`src/rtl/cpu_pkg.sv`:
```
// Shared CPU definitions: register address type, zero-register index and
// reg2loc select encodings.
package cpu_pkg;

  typedef logic [4:0] reg_addr_t;

  localparam reg_addr_t XZR        = 5'd31;
  localparam logic      REG2LOC_RD = 1'b0;
  localparam logic      REG2LOC_RM = 1'b1;

endpackage

```
`src/rtl/reg_hazard_scoreboard_if.sv`:
```
// Decode-stage interface between the instruction decoder (master) and the
// register hazard scoreboard (slave).
interface reg_hazard_scoreboard_if #(
  parameter int NREG   = 32,
  parameter int AW     = 5,
  parameter int SCNT_W = 16
);
  import cpu_pkg::*;

  logic              reg2loc;
  logic [AW-1:0]     Rn;
  logic [AW-1:0]     Rm;
  logic [AW-1:0]     Rd;
  logic              uses_rn;
  logic              uses_r2;
  logic              issue_valid;
  logic              issue_wr;
  logic              flush;
  logic [AW-1:0]     src2;
  logic              stall;
  logic [NREG-1:0]   busy;
  logic [SCNT_W-1:0] stall_cycles;

  modport master (
    output reg2loc, Rn, Rm, Rd, uses_rn, uses_r2, issue_valid, issue_wr, flush,
    input  src2, stall, busy, stall_cycles
  );

  modport slave (
    input  reg2loc, Rn, Rm, Rd, uses_rn, uses_r2, issue_valid, issue_wr, flush,
    output src2, stall, busy, stall_cycles
  );

endinterface

```
`src/rtl/reg_hazard_scoreboard_entry.sv`:
```
// One scoreboard slot: down-counter of cycles until a pending writeback
// becomes readable. Clear beats load, load beats decrement.
module scoreboard_entry #(
  parameter int LAT = 3
) (
  input  logic clk,
  input  logic reset,
  input  logic load,
  input  logic clear,
  output logic busy
);

  localparam int CW = $clog2(LAT + 1);

  logic [CW-1:0] count_r;

  // Pending-writeback countdown
  always_ff @(posedge clk or posedge reset) begin
    if (reset) begin
      count_r <= '0;
    end else if (clear) begin
      count_r <= '0;
    end else if (load) begin
      count_r <= CW'(LAT);
    end else if (count_r != '0) begin
      count_r <= count_r - CW'(1);
    end else begin
      count_r <= count_r;
    end
  end

  assign busy = (count_r != '0);

endmodule

```
`src/rtl/reg_hazard_scoreboard.sv`:
```
// Decode-stage RAW interlock: tracks registers with a pending writeback and
// stalls IF/ID while either source read would return stale data.
module reg_hazard_scoreboard
  import cpu_pkg::*;
#(
  parameter int NREG   = 32,
  parameter int AW     = 5,
  parameter int LAT    = 3,
  parameter int SCNT_W = 16
) (
  input logic                    clk,
  input logic                    reset,
  reg_hazard_scoreboard_if.slave sb
);

  logic [NREG-1:0]   busy_s;
  logic [NREG-1:0]   load_s;
  logic [AW-1:0]     src2_s;
  logic              haz_n_s;
  logic              haz_2_s;
  logic              stall_s;
  logic              accept_s;
  logic [SCNT_W-1:0] stall_cycles_r;

  // Second read address, same selection as the register-file port
  always_comb begin
    src2_s = sb.Rd;
    if (sb.reg2loc == REG2LOC_RM) begin
      src2_s = sb.Rm;
    end else begin
      src2_s = sb.Rd;
    end
  end

  // Hazard compare uses pre-edge busy state, so a self-dependent write
  // (ADD X1,X1,..) only reloads once its own stall has cleared
  always_comb begin
    haz_n_s  = sb.uses_rn & (sb.Rn != AW'(XZR)) & busy_s[sb.Rn];
    haz_2_s  = sb.uses_r2 & (src2_s != AW'(XZR)) & busy_s[src2_s];
    stall_s  = sb.issue_valid & ~sb.flush & (haz_n_s | haz_2_s);
    accept_s = sb.issue_valid & ~stall_s & ~sb.flush & sb.issue_wr & (sb.Rd != AW'(XZR));
  end

  // One-hot reload of the destination entry
  always_comb begin
    load_s = '0;
    for (int r = 0; r < NREG; r++) begin
      load_s[r] = accept_s & (sb.Rd == AW'(r));
    end
  end

  for (genvar r = 0; r < NREG; r++) begin : g_entry
    scoreboard_entry #(.LAT(LAT)) u_entry (
      .clk   (clk),
      .reset (reset),
      .load  (load_s[r]),
      .clear (sb.flush),
      .busy  (busy_s[r])
    );
  end

  // Saturating stall statistic; flush leaves it untouched
  always_ff @(posedge clk or posedge reset) begin
    if (reset) begin
      stall_cycles_r <= '0;
    end else if (stall_s && (stall_cycles_r != '1)) begin
      stall_cycles_r <= stall_cycles_r + SCNT_W'(1);
    end else begin
      stall_cycles_r <= stall_cycles_r;
    end
  end

  assign sb.src2         = src2_s;
  assign sb.stall        = stall_s;
  assign sb.busy         = busy_s;
  assign sb.stall_cycles = stall_cycles_r;

endmodule
```
`src/flat_wrapper.sv`:
```
// flat-port wrapper written by rule: the top's interface ports become plain ports
module reg_hazard_scoreboard_flat import cpu_pkg::*;
#(
  parameter int NREG   = 32,
  parameter int AW     = 5,
  parameter int LAT    = 3,
  parameter int SCNT_W = 16
)
  (clk, reset, sb_reg2loc, sb_Rn, sb_Rm, sb_Rd, sb_uses_rn, sb_uses_r2, sb_issue_valid, sb_issue_wr, sb_flush, sb_src2, sb_stall, sb_busy, sb_stall_cycles);
  reg_hazard_scoreboard_if #(.NREG(NREG), .AW(AW), .SCNT_W(SCNT_W)) sb_i ();
  input logic clk;
  input logic reset;
  input wire logic [$bits(sb_i.reg2loc)-1:0] sb_reg2loc;
  input wire logic [$bits(sb_i.Rn)-1:0] sb_Rn;
  input wire logic [$bits(sb_i.Rm)-1:0] sb_Rm;
  input wire logic [$bits(sb_i.Rd)-1:0] sb_Rd;
  input wire logic [$bits(sb_i.uses_rn)-1:0] sb_uses_rn;
  input wire logic [$bits(sb_i.uses_r2)-1:0] sb_uses_r2;
  input wire logic [$bits(sb_i.issue_valid)-1:0] sb_issue_valid;
  input wire logic [$bits(sb_i.issue_wr)-1:0] sb_issue_wr;
  input wire logic [$bits(sb_i.flush)-1:0] sb_flush;
  output wire logic [$bits(sb_i.src2)-1:0] sb_src2;
  output wire logic [$bits(sb_i.stall)-1:0] sb_stall;
  output wire logic [$bits(sb_i.busy)-1:0] sb_busy;
  output wire logic [$bits(sb_i.stall_cycles)-1:0] sb_stall_cycles;
  assign sb_i.reg2loc = sb_reg2loc;
  assign sb_i.Rn = sb_Rn;
  assign sb_i.Rm = sb_Rm;
  assign sb_i.Rd = sb_Rd;
  assign sb_i.uses_rn = sb_uses_rn;
  assign sb_i.uses_r2 = sb_uses_r2;
  assign sb_i.issue_valid = sb_issue_valid;
  assign sb_i.issue_wr = sb_issue_wr;
  assign sb_i.flush = sb_flush;
  assign sb_src2 = sb_i.src2;
  assign sb_stall = sb_i.stall;
  assign sb_busy = sb_i.busy;
  assign sb_stall_cycles = sb_i.stall_cycles;
  reg_hazard_scoreboard #(.NREG(NREG), .AW(AW), .LAT(LAT), .SCNT_W(SCNT_W)) u_core (.clk(clk), .reset(reset), .sb(sb_i));
endmodule
```
`config.mk`:
```
export PLATFORM = asap7
export DESIGN_NAME = reg_hazard_scoreboard_flat
export DESIGN_NICKNAME = d
export VERILOG_FILES = /design/src/rtl/cpu_pkg.sv /design/src/rtl/reg_hazard_scoreboard_if.sv /design/src/rtl/reg_hazard_scoreboard_entry.sv /design/src/rtl/reg_hazard_scoreboard.sv /design/src/flat_wrapper.sv
export SDC_FILE = /design/constraint.sdc
export NUM_CORES = 1
export LEC_CHECK = 0
export BUFFER_PORTS_ARGS = -buffer_cell BUFx4_ASAP7_75t_R
export CAP_MARGIN = 40
export CORE_MARGIN = 2
export CORE_UTILIZATION = 55
export CORNER = TC
export DETAILED_ROUTE_END_ITERATION = 8
export GPL_TIMING_DRIVEN = 0
export PLACE_DENSITY = 0.82
export RECOVER_POWER = 25
export REMOVE_ABC_BUFFERS = 1
export SLEW_MARGIN = 20
export SYNTH_ARGS = -nofsm -noshare
export SYNTH_HDL_FRONTEND = slang
export SYNTH_SLANG_ARGS = --single-unit
```
`constraint.sdc`:
```
# times in ps, capacitances in fF
create_clock -name clk -period 530 [get_ports clk]
set_input_delay 106 -clock clk [delete_from_list [all_inputs] [get_ports clk]]
set_output_delay 106 -clock clk [all_outputs]
set_load 5 [all_outputs]
```
==> results.cfg, run 1 <==
[layout]
fin_nets = 701
regArea_sq_um = 30.3
antenna_cells = 0
layout-drive-gt1-share = 0.274
area_delta_synth_final_pct = 16.8
multi_input_area_sq_um = 33.4
fill_cells = 676

[power]
p_comb_frac = 0.283
internal_power_mw = 0.206
switching_share = 0.376
p_sw_mw = 0.125
p_leak_nw = 65.4
p_per_area_mw_per_mm2 = 3850
ir_drop_uv = 1890
power_frac_seq = 0.355
pwr-share-clk = 0.362

[critical_path]
required_ps = 424
critical_path_class = input pin to output pin
crit_fanout = 13
cpMostUsedCell = BUFx4
rrSetupSlack_ps = 60
startpoint_type = input pin
end_kind = output pin
crit_chain = BUFx4 > INVx3 > OA21x2 > INVx4 > BUFx3 > NOR2x1 > OA33x2 > NAND3x1 > AND5x2 > OA211x2 > BUFx4
crit_start = sb_Rd[0]
reg2reg_to = u_core.sb.stall_cycles[10]
r2r-start = u_core.sb.stall_cycles[0]
cp_data_arrival_time_ps = 418
max_stage_delay_ps = 45
r2r.worst_path.cells = 9
crit_path_top_delay_cell = AND5x2

[route]
dr.pass1.iters = 4
vias = 5688
wl_m2_microns = 528
wl_m4_microns = 247
m3WireLength_microns = 822
wl_per_cell_microns = 2.15
drc_errors = 0
drt_iter0_drc = 193
topRoutingLayerUsed = M7
ant_nets = 0
vias_per_cell = 7.42
drt-total-wl_microns = 1650

[timing]
hold_viol = 0
finClkSkew_ps = 4.98
setup_viol = 0
fmax_mhz = 1910
hold_slack_ps = 62.9
slew-limit-headroom = 0.491
tightest_slew_ps = 163
period_needed_ps = 524
period_share = 0.989
drv_slew = 0
fin_ws_ps = 5.68

[die]
die_y_microns = 15.6
fp-row-count = 42
fp.dieW_microns = 15.6
core-area_sq_um = 130
io_pins = 77
floorplan.initialDensity = 0.564
dieArea_sq_um = 242

[global_routing]
track_usage = 0.0824
grt_overflow = 0
grt_pass1_vias = 5080
grt_pass1_wl_microns = 2590
grt_max_degree = 40

[synthesis]
synth_area_per_cell_sq_um = 0.132
synth.distinct_cells = 37
synth_seq_cells = 80
netlist_area_sq_um = 73.6
netlist_instances = 558
synthArstFlopShare = 1.00
yosysSeqAreaShare = 0.412
yosysWarningCount = 1
ys_dominant_reg_cell = DFFASRHQNx1

[min_path]
min_to = u_core.sb.stall_cycles[9]
hold_start = u_core.sb.stall_cycles[9]
whs_path_depth = 1
hold_class = register to register

[flow_run]
cap_viol_max_count = 0

[placed_design]
dpl_worst_slack_ps = -45.8
place.gp.congestion = 0.622
dp_hpwl_microns = 1280
portBuffers = 76

[clock_network]
numCtsBuffers = 9
tritoncts = built
htreeDepth = 3
insertion_delay_ps = 66
clockRootBuffer = BUFx4
cts.sinks = 80
clkTransAtPathRegs_ps = 25
cts_max_path_buffers = 2

[run_status]
status = complete, no violations
Yosys cell counts (3+ instances only):
| cell | count | area share |
|---|---|---|
| AND2x2 | 38 | 0.045 |
| OAI21x1 | 14 | 0.022 |
| XNOR2x1 | 13 | 0.031 |
| OR2x2 | 7 | 0.0083 |
| AOI21x1 | 7 | 0.011 |
| DFFASRHQNx1 | 80 | 0.41 |
| AND3x1 | 12 | 0.014 |
| AO211x2 | 4 | 0.013 |
| INVx1 | 109 | 0.065 |
| AO221x1 | 9 | 0.018 |
| BUFx6f | 4 | 0.0079 |
| OA211x2 | 17 | 0.027 |
| OR3x1 | 30 | 0.036 |
| OR5x1 | 3 | 0.0048 |
| NOR2x1 | 20 | 0.024 |
| AO21x1 | 14 | 0.017 |
| AO32x1 | 52 | 0.082 |
| NAND3x1 | 3 | 0.0065 |
| AOI211x1 | 4 | 0.0095 |
| OR4x1 | 12 | 0.017 |
| NAND2x1 | 26 | 0.031 |
| OA33x2 | 3 | 0.0059 |
| AND5x1 | 7 | 0.011 |
| BUFx2 | 54 | 0.054 |
cell families (layout without fill, tap and decap cells):
kind of cell	count (synthesis)	after routing	synth area share
AOI/OAI and AO/OA	128	128	0.212
xor gates and xnor gates	14	14	0.0331
buffers and inverters	172	218	0.134
and+or+nand+nor	163	163	0.208
other	1	80	0.000595
DFF	80	80	0.412
per-layer routing:
| metal | track usage | vias to the layer above |
|---|---|---|
| M4 | 0.0345 | 56 |
| M7 | 0.00141 | - |
| M2 | 0.182 | 3105 |
| M1 | - | 2034 |
| M6 | 0.000755 | 2 |
| M5 | 0.0190 | 2 |
| M3 | 0.165 | 489 |
how the worst max path moves through the flow:
stage | endpoint | slack [ps] | depth (start not counted)
3_3_place_gp | sb_stall | -45 | 10
5_1_grt | sb_stall | -0.2 | 11
2_1_floorplan | u_core.g_entry[13].u_entry.count_r[0] | 46 | 10
6_report | sb_stall | 6 | 11
4_1_cts | sb_stall | 4 | 9
3_5_place_dp | sb_stall | -46 | 10
placed cells by master (no fill, tap or decap), types with 14 or more instances in the layout:
cell and n:
INVx1 107, BUFx4 84, DFFASRHQNx1 80, TIEHIx1 80, AO32x1 52, AND2x2 38, OR3x1 30, NAND2x1 25
NOR2x1 20, OA211x2 17, OAI21x1 14
power by group through the flow:
stage	Combinational, mW	Sequential, mW	Clock (mW)
finish	0.0936	0.118	0.120
global route	0.0980	0.118	0.128
CTS	0.0921	0.118	0.122
detailed placement	0.0913	0.121	0
global placement	0.0879	0.121	0
floorplan	0.0615	0.120	0
flip-flops by register name, indices dropped and copies added, names as in the netlist:
signal and count:
u_core.g_entry.u_entry.count_r 64, u_core.sb.stall_cycles 16
worst max-delay path: cells and delay by family:
kind	cells	cell delay, ps
AOI/OAI and AO/OA	3	120
buffers and inverters	5	116
and+or+nand+nor	3	71
per-stage QoR:
step	utilization	instance area (sq um)	setup TNS, ps	std cells	power [mW]
6_report	0.659	85.9	0	767	0.331
2_1_floorplan	-	72.1	0	577	0.181
3_3_place_gp	0.631	82.3	-1747	737	0.209
4_1_cts	0.655	85.5	0	758	0.331
5_1_grt	0.659	85.9	-0.237	767	0.344
3_5_place_dp	0.639	83.4	-1921	740	0.212
layout make-up:
cell class | count | area share
clock buffers | 13 | 0.0187
tie cells | 80 | 0.0407
repair buffers | 89 | 0.108
repair inverters | 1 | 0.00102
flip-flops and latches | 80 | 0.353
inverters | 112 | 0.0585
well taps | 84 | 0.0285
multi-input cells | 305 | 0.389
clock inverters | 3 | 0.00288
what timing repair did:
action / CTS / global route
gates resized for setup: 1 / 8
endpoints found under the setup margin: 1 / 1
hold buffers: 0 / 0
pin swaps: 1 / 2
setup buffers: 2 / 8
cloned: 0 / 1
Power figures use the tool's default switching activity.
==> inputs of run 2 (changes only) <==
--- a/config.mk
+++ b/config.mk
@@ -5,6 +5,7 @@
 export SDC_FILE = /design/constraint.sdc
 export NUM_CORES = 1
 export LEC_CHECK = 0
+export ABC_AREA = 1
 export BUFFER_PORTS_ARGS = -buffer_cell BUFx4_ASAP7_75t_R
 export CAP_MARGIN = 40
 export CORE_MARGIN = 2
@@ -12,7 +13,7 @@
 export CORNER = TC
 export DETAILED_ROUTE_END_ITERATION = 8
 export GPL_TIMING_DRIVEN = 0
-export PLACE_DENSITY = 0.82
+export PLACE_DENSITY = 0.81
 export RECOVER_POWER = 25
 export REMOVE_ABC_BUFFERS = 1
 export SLEW_MARGIN = 20
==> run 2 against run 1 <==
  * Count of clock-buffer cells in the layout fell by 1
  * Sequential power fell by 8%
  * Register-to-register slack improved by 8 ps
  * Hold slack improved by 8.8 ps
  * Core utilization fell by 0.17 points
  * Flip-flop and latch count did not move
  * Cell count rose by 15%
  * Highest routed layer is now M5
==> results.cfg, run 2 <==
[run_status]
status = complete, no violations

[global_routing]
track_usage = 0.0799
grt_pass1_vias = 5477
grt_overflow = 0
grt_max_degree = 64
grt_pass1_wl_microns = 2770

[clock_network]
htreeDepth = 3
cts.sinks = 80
insertion_delay_ps = 65
clkTransAtPathRegs_ps = 24
cts_max_path_buffers = 2
clockRootBuffer = BUFx4
tritoncts = built
cts-hold-fix-buffers = 0
numCtsBuffers = 9

[route]
vias_per_cell = 6.68
drt-total-wl_microns = 1750
ant_nets = 0
drt_iter0_drc = 201
dr.pass1.iters = 3
vias = 5870
wl_per_cell_microns = 1.99
drc_errors = 0

[placed_design]
place.gp.congestion = 0.601
dp_hpwl_microns = 1350
portBuffers = 76
post-place-cells = 844
dpl_worst_slack_ps = -61.5

[layout]
antenna_cells = 0
layout.cells.most_common_list = 87 x AOI21x1, 85 x INVx1, 85 x BUFx4
fin_nets = 807
mostFrequentLayoutCell = AOI21x1
layout-drive-gt1-share = 0.299
area_delta_synth_final_pct = 15.6
largest_register_ffs = 64
fill_cells = 791
fin_cells = 879
largest_register = u_core.g_entry.u_entry.count_r

[critical_path]
crit_family = simple AND/OR/NAND/NOR gates
worst-path-buf-inv = 3
crit_start = sb_reg2loc
reg2reg_to = u_core.sb.stall_cycles[14]
max_stage_delay_ps = 73
end_kind = output pin
required_ps = 424
crit_path_top_delay_cell = NAND2x1
cp_data_arrival_time_ps = 415
rrSetupSlack_ps = 68
r2r-start = u_core.sb.stall_cycles[1]
crit_chain = BUFx4 > NAND2x1 > AO21x1 > AND3x1 > OAI21x1 > AOI21x1 > NOR2x1 > OAI21x1 > NAND2x2 > INVx1 > BUFx4
startpoint_type = input pin
r2r.worst_path.cells = 12
crit_fanout = 14
critical_path_class = input pin to output pin

[synthesis]
synth_area_per_cell_sq_um = 0.132
yosysSeqAreaShare = 0.353
synth.distinct_cells = 28
yosysTopAreaCell = DFFASRHQNx1
ys_dominant_reg_cell = DFFASRHQNx1
synthArstFlopShare = 1.00
yosysTopAreaCellShare = 0.353
netlist_instances = 651
yosysWarningCount = 1
netlist_area_sq_um = 85.8
synth_commonest_cells = 87 x AOI21x1, 86 x INVx1, 80 x DFFASRHQNx1, 79 x NAND2x1, 48 x BUFx2
synth_seq_cells = 80
synth.most_common_cell = AOI21x1
synth.area.top_cells = DFFASRHQNx1 35%, AOI21x1 12%, NAND2x1 8.1%, NAND3x1 6.4%, INVx1 4.4%

[power]
p_leak_nw = 80.8
ir_drop_uv = 1410
p_total_mw = 0.330
p_per_area_mw_per_mm2 = 3320

[timing]
drv_slew = 0
finClkSkew_ps = 4.38
fmax_mhz = 1920
setup_viol = 0
rsz0062_at_grt = no
period_share = 0.982
period_needed_ps = 521
tightest_slew_ps = 308
fin_ws_ps = 9.38
hold_viol = 0
slew-limit-headroom = 0.0364

[min_path]
hold_start = u_core.g_entry[31].u_entry.count_r[1]
whs_path_depth = 2
min_to = u_core.g_entry[31].u_entry.count_r[1]
hold_class = register to register

[die]
dieArea_sq_um = 272
floorplan.initialDensity = 0.569
fp.dieW_microns = 16.5
die_y_microns = 16.5
fp-row-count = 45
io_pins = 77
core-area_sq_um = 151

[flow_run]
cap_viol_max_count = 0
[run 2: changes by cell type in the layout (fill, tap and decap cells not counted), sizes merged, moves of 19 or more]
cell,previous run,this run
AOI21,7,87
OR2,7,31
NAND3,3,34
INV,116,97
NAND2,26,104
OR3,30,3
AO32,52,0
[run 2: power by group]
part           switching, mW  leakage, nW  internal, mW
logic                 0.0661         67.3        0.0375
clock network         0.0625         2.19        0.0541
registers            0.00396         11.3         0.105
total                  0.133         80.8         0.197
[run 2: worst reg2reg max path, stage by stage, from the launching register on]
cell and delay, ps:
DFFASRHQNx1 74, NOR2x1 25, AND3x1 34, AND2x2 26
NAND2x1 14, NOR2x1 26, AND3x1 39, AND3x1 104
NOR2x2 37, BUFx6f 32, BUFx3 25, NAND2x2 12
NAND2x2 9
[run 2: worst max-delay path by stage]
stage,to,slack [ps],depth (start not counted)
after CTS,u_core.sb.stall_cycles[0],2,9
after floorplan,u_core.g_entry[0].u_entry.count_r[0],-46,10
final,sb_stall,9,11
after detailed placement,sb_stall,-61,13
after global routing,sb_stall,0.2,11
after global placement,u_core.g_entry[25].u_entry.count_r[0],-122,13
[run 2: cells by family after synthesis]
kind of cell    count (synthesis)  share of synthesized area
simple gates                  249                      0.302
compound gates                155                      0.210
buf+inv                       151                      0.106
flops                          80                      0.353
xor+xnor                       15                     0.0280
other cells                     1                   0.000510
[run 2: what timing repair did]
action,4_1_cts,5_1_grt
setup buffers,3,15
setup endpoints to repair,1,10
cloned,1,0
resized for setup,3,1
pin swaps,2,3
[run 2: cell type report]
class	instances	area, sq um	share of cell area
clock inverters	4	0.306	0.00309
inverters	93	4.23	0.0426
tie cells	80	3.50	0.0353
multi-input cells	420	46.5	0.469
repair buffers	100	10.2	0.103
well taps	90	2.62	0.0265
flip-flops and latches	80	30.3	0.306
clock buffers	12	1.47	0.0149
[run 2: stage by stage]
step           hold WS (ps)  cell area [sq um]  setup TNS, ps   util
2_1_floorplan          67.7               84.4          -2836      -
3_3_place_gp           69.8               94.8          -7923  0.628
3_5_place_dp           72.4               96.0           -816  0.636
4_1_cts                55.3               98.2              0  0.651
5_1_grt                75.4               99.2              0  0.657
6_report               71.6               99.2              0  0.657
[run 2: layer usage]
metal | routed length (microns) | part of all wire | vias to the layer above | GRT usage
M3 | 893 | 0.51 | 348 | 0.165
M6 | 0 | 0 | 0 | 0
M1 | - | - | 2233 | -
M2 | 587 | 0.34 | 3237 | 0.176
M5 | 58 | 0.033 | 0 | 0.0225
M4 | 211 | 0.12 | 52 | 0.0240
M7 | 0 | 0 | - | 0
==> inputs of run 3 (changes only) <==
--- a/config.mk
+++ b/config.mk
@@ -8,6 +8,7 @@
 export ABC_AREA = 1
 export BUFFER_PORTS_ARGS = -buffer_cell BUFx4_ASAP7_75t_R
 export CAP_MARGIN = 40
+export CORE_ASPECT_RATIO = 1.25
 export CORE_MARGIN = 2
 export CORE_UTILIZATION = 55
 export CORNER = TC
@@ -20,3 +21,4 @@
 export SYNTH_ARGS = -nofsm -noshare
 export SYNTH_HDL_FRONTEND = slang
 export SYNTH_SLANG_ARGS = --single-unit
+export TNS_END_PERCENT = 5
==> run 3 against run 2 <==
  * Combinational power barely moved
  * Via count fell by 0.95%
  * First-iteration DRC count fell by 13%
  * Largest power group unchanged
==> results.cfg, run 3 (synthesized netlist as in run 2, its figures left out) <==
[run_status]
status = complete, no violations

[layout]
fin_nets = 802
antenna_cells = 0
layout.cells.most_common_list = 87 x AOI21x1, 86 x INVx1, 85 x BUFx4
largest_register_ffs = 64
regArea_sq_um = 30.3
fin_area_sq_um = 99.9
layout-drive-gt1-share = 0.296
fill_cells = 787
finish.utilization = 0.655
largest_register = u_core.g_entry.u_entry.count_r
fin_cells = 886
area_delta_synth_final_pct = 16.4
multi_input_area_sq_um = 46.6
mostFrequentLayoutCell = AOI21x1

[route]
drt-total-wl_microns = 1750
vias_per_cell = 6.56
wl_m2_microns = 587
wl_m4_microns = 209
vias = 5814
ant_nets = 0
wl_per_cell_microns = 1.97
dr.pass1.iters = 3
m3WireLength_microns = 911
drc_errors = 0
drt_iter0_drc = 175

[critical_path]
required_ps = 424
cp_data_arrival_time_ps = 410
crit_family = buffers and inverters
end_kind = output pin
rrSetupSlack_ps = 66
critical_path_class = input pin to output pin
crit_path_top_delay_cell = BUFx4
crit_fanout = 11
worst-path-buf-inv = 5
max_stage_delay_ps = 32
startpoint_type = input pin
crit_chain = BUFx4 > INVx1 > NAND2x2 > BUFx3 > AO21x1 > AND3x1 > OAI21x1 > AOI21x1 > NOR2x1 > OAI21x1 > NAND2x2 > INVx1 > BUFx4

[clock_network]
clockRootBuffer = BUFx4
tritoncts = built
cts-hold-fix-buffers = 0
cts.sinks = 80
clkTransAtPathRegs_ps = 26
numCtsBuffers = 9
insertion_delay_ps = 65
htreeDepth = 3
cts_max_path_buffers = 2

[timing]
drv_slew = 0
fin_setup_tns_ps = 0
slew-limit-headroom = 0.404
setup_viol = 0
finClkSkew_ps = 4.84
fmax_mhz = 1940
rsz0062_at_grt = no
tightest_slew_ps = 191
period_needed_ps = 516
hold_slack_ps = 59.1
hold_viol = 0
fin_ws_ps = 14.1
period_share = 0.973

[global_routing]
grt_max_degree = 64
grt_pass1_wl_microns = 2800
track_usage = 0.0787
grt_pass1_vias = 5550
top_usage_layer = M2
use_m4 = 0.0295
grt_overflow = 0
m3_usage = 0.165
grt_use_m2 = 0.169

[placed_design]
dpl_cell_area_sq_um = 96.4
post-place-cells = 856
dp_hpwl_microns = 1370
portBuffers = 76
place.gp.congestion = 0.587
dpl_worst_slack_ps = -63.1

[die]
fp-row-count = 51
dieArea_sq_um = 273
io_pins = 77
floorplan.initialDensity = 0.563
fp.dieW_microns = 15.2
die_y_microns = 18.0
core-area_sq_um = 152

[power]
p_total_mw = 0.328
p_leak_nw = 81.3
ir_drop_uv = 1780
p_per_area_mw_per_mm2 = 3280

[min_path]
hold_class = input pin to asynchronous set/reset pin

[flow_run]
cap_viol_max_count = 0
[run 3: changes by cell type in the layout (fill, tap and decap cells not counted)]
cell / previous run / this run
BUFx10: 1 / 2
BUFx2: 2 / 3
BUFx24: 0 / 2
BUFx3: 16 / 8
BUFx6f: 6 / 7
BUFx8: 2 / 0
INVx1: 85 / 86
INVx2: 5 / 4
NAND2x1: 79 / 77
NAND2x2: 25 / 27
[run 3: worst reg2reg max path, stage delays in order, from the launching register on]
cell         delay [ps]
DFFASRHQNx1          74
NOR2x1               25
AND3x1               33
AND2x2               26
NAND2x1              14
NOR2x1               27
AND3x1               39
AND3x1              106
NOR2x2               42
BUFx6f               30
XOR2x2               34
[run 3: repair_timing]
action                     in CTS  in global routing
pin swaps                       2                  2
setup endpoints to repair       1                  8
cloned                          1                  0
setup buffers                   3                  8
resized for setup               2                  3
[run 3: final timing paths]
| kind | startpoint | cells after the start | end |
|---|---|---|---|
| max | sb_reg2loc | 13 | sb_stall |
| min in group clk | u_core.g_entry[31].u_entry.count_r[1] | 2 | u_core.g_entry[31].u_entry.count_r[0] |
| max in group asynchronous | reset | 4 | u_core.g_entry[2].u_entry.count_r[1] |
| min | reset | 2 | u_core.sb.stall_cycles[6] |
| min reg2reg | u_core.g_entry[31].u_entry.count_r[1] | 2 | u_core.g_entry[31].u_entry.count_r[0] |
| max reg2reg | u_core.sb.stall_cycles[1] | 10 | u_core.sb.stall_cycles[0] |
[run 3: layer usage]
layer	share of wire	vias to the layer above
M6	0	0
M4	0.12	40
M1	-	2223
M2	0.34	3177
M7	0	-
M3	0.52	374
M5	0.023	0
[run 3: area by class of cell]
type | count | share of cell area
Tie cell | 80 | 0.0350
Sequential cell | 80 | 0.304
Tap cell | 102 | 0.0298
Clock buffer | 12 | 0.0140
Multi-Input combinational cell | 420 | 0.467
Inverter | 93 | 0.0422
Clock inverter | 4 | 0.00307
Timing Repair Buffer | 95 | 0.105
[run 3: power breakdown]
part | switching (mW) | leakage (nW) | internal, mW | total (mW)
logic | 0.0655 | 67.9 | 0.0387 | 0.104
registers | 0.00390 | 11.3 | 0.105 | 0.109
clock network | 0.0632 | 2.09 | 0.0513 | 0.115
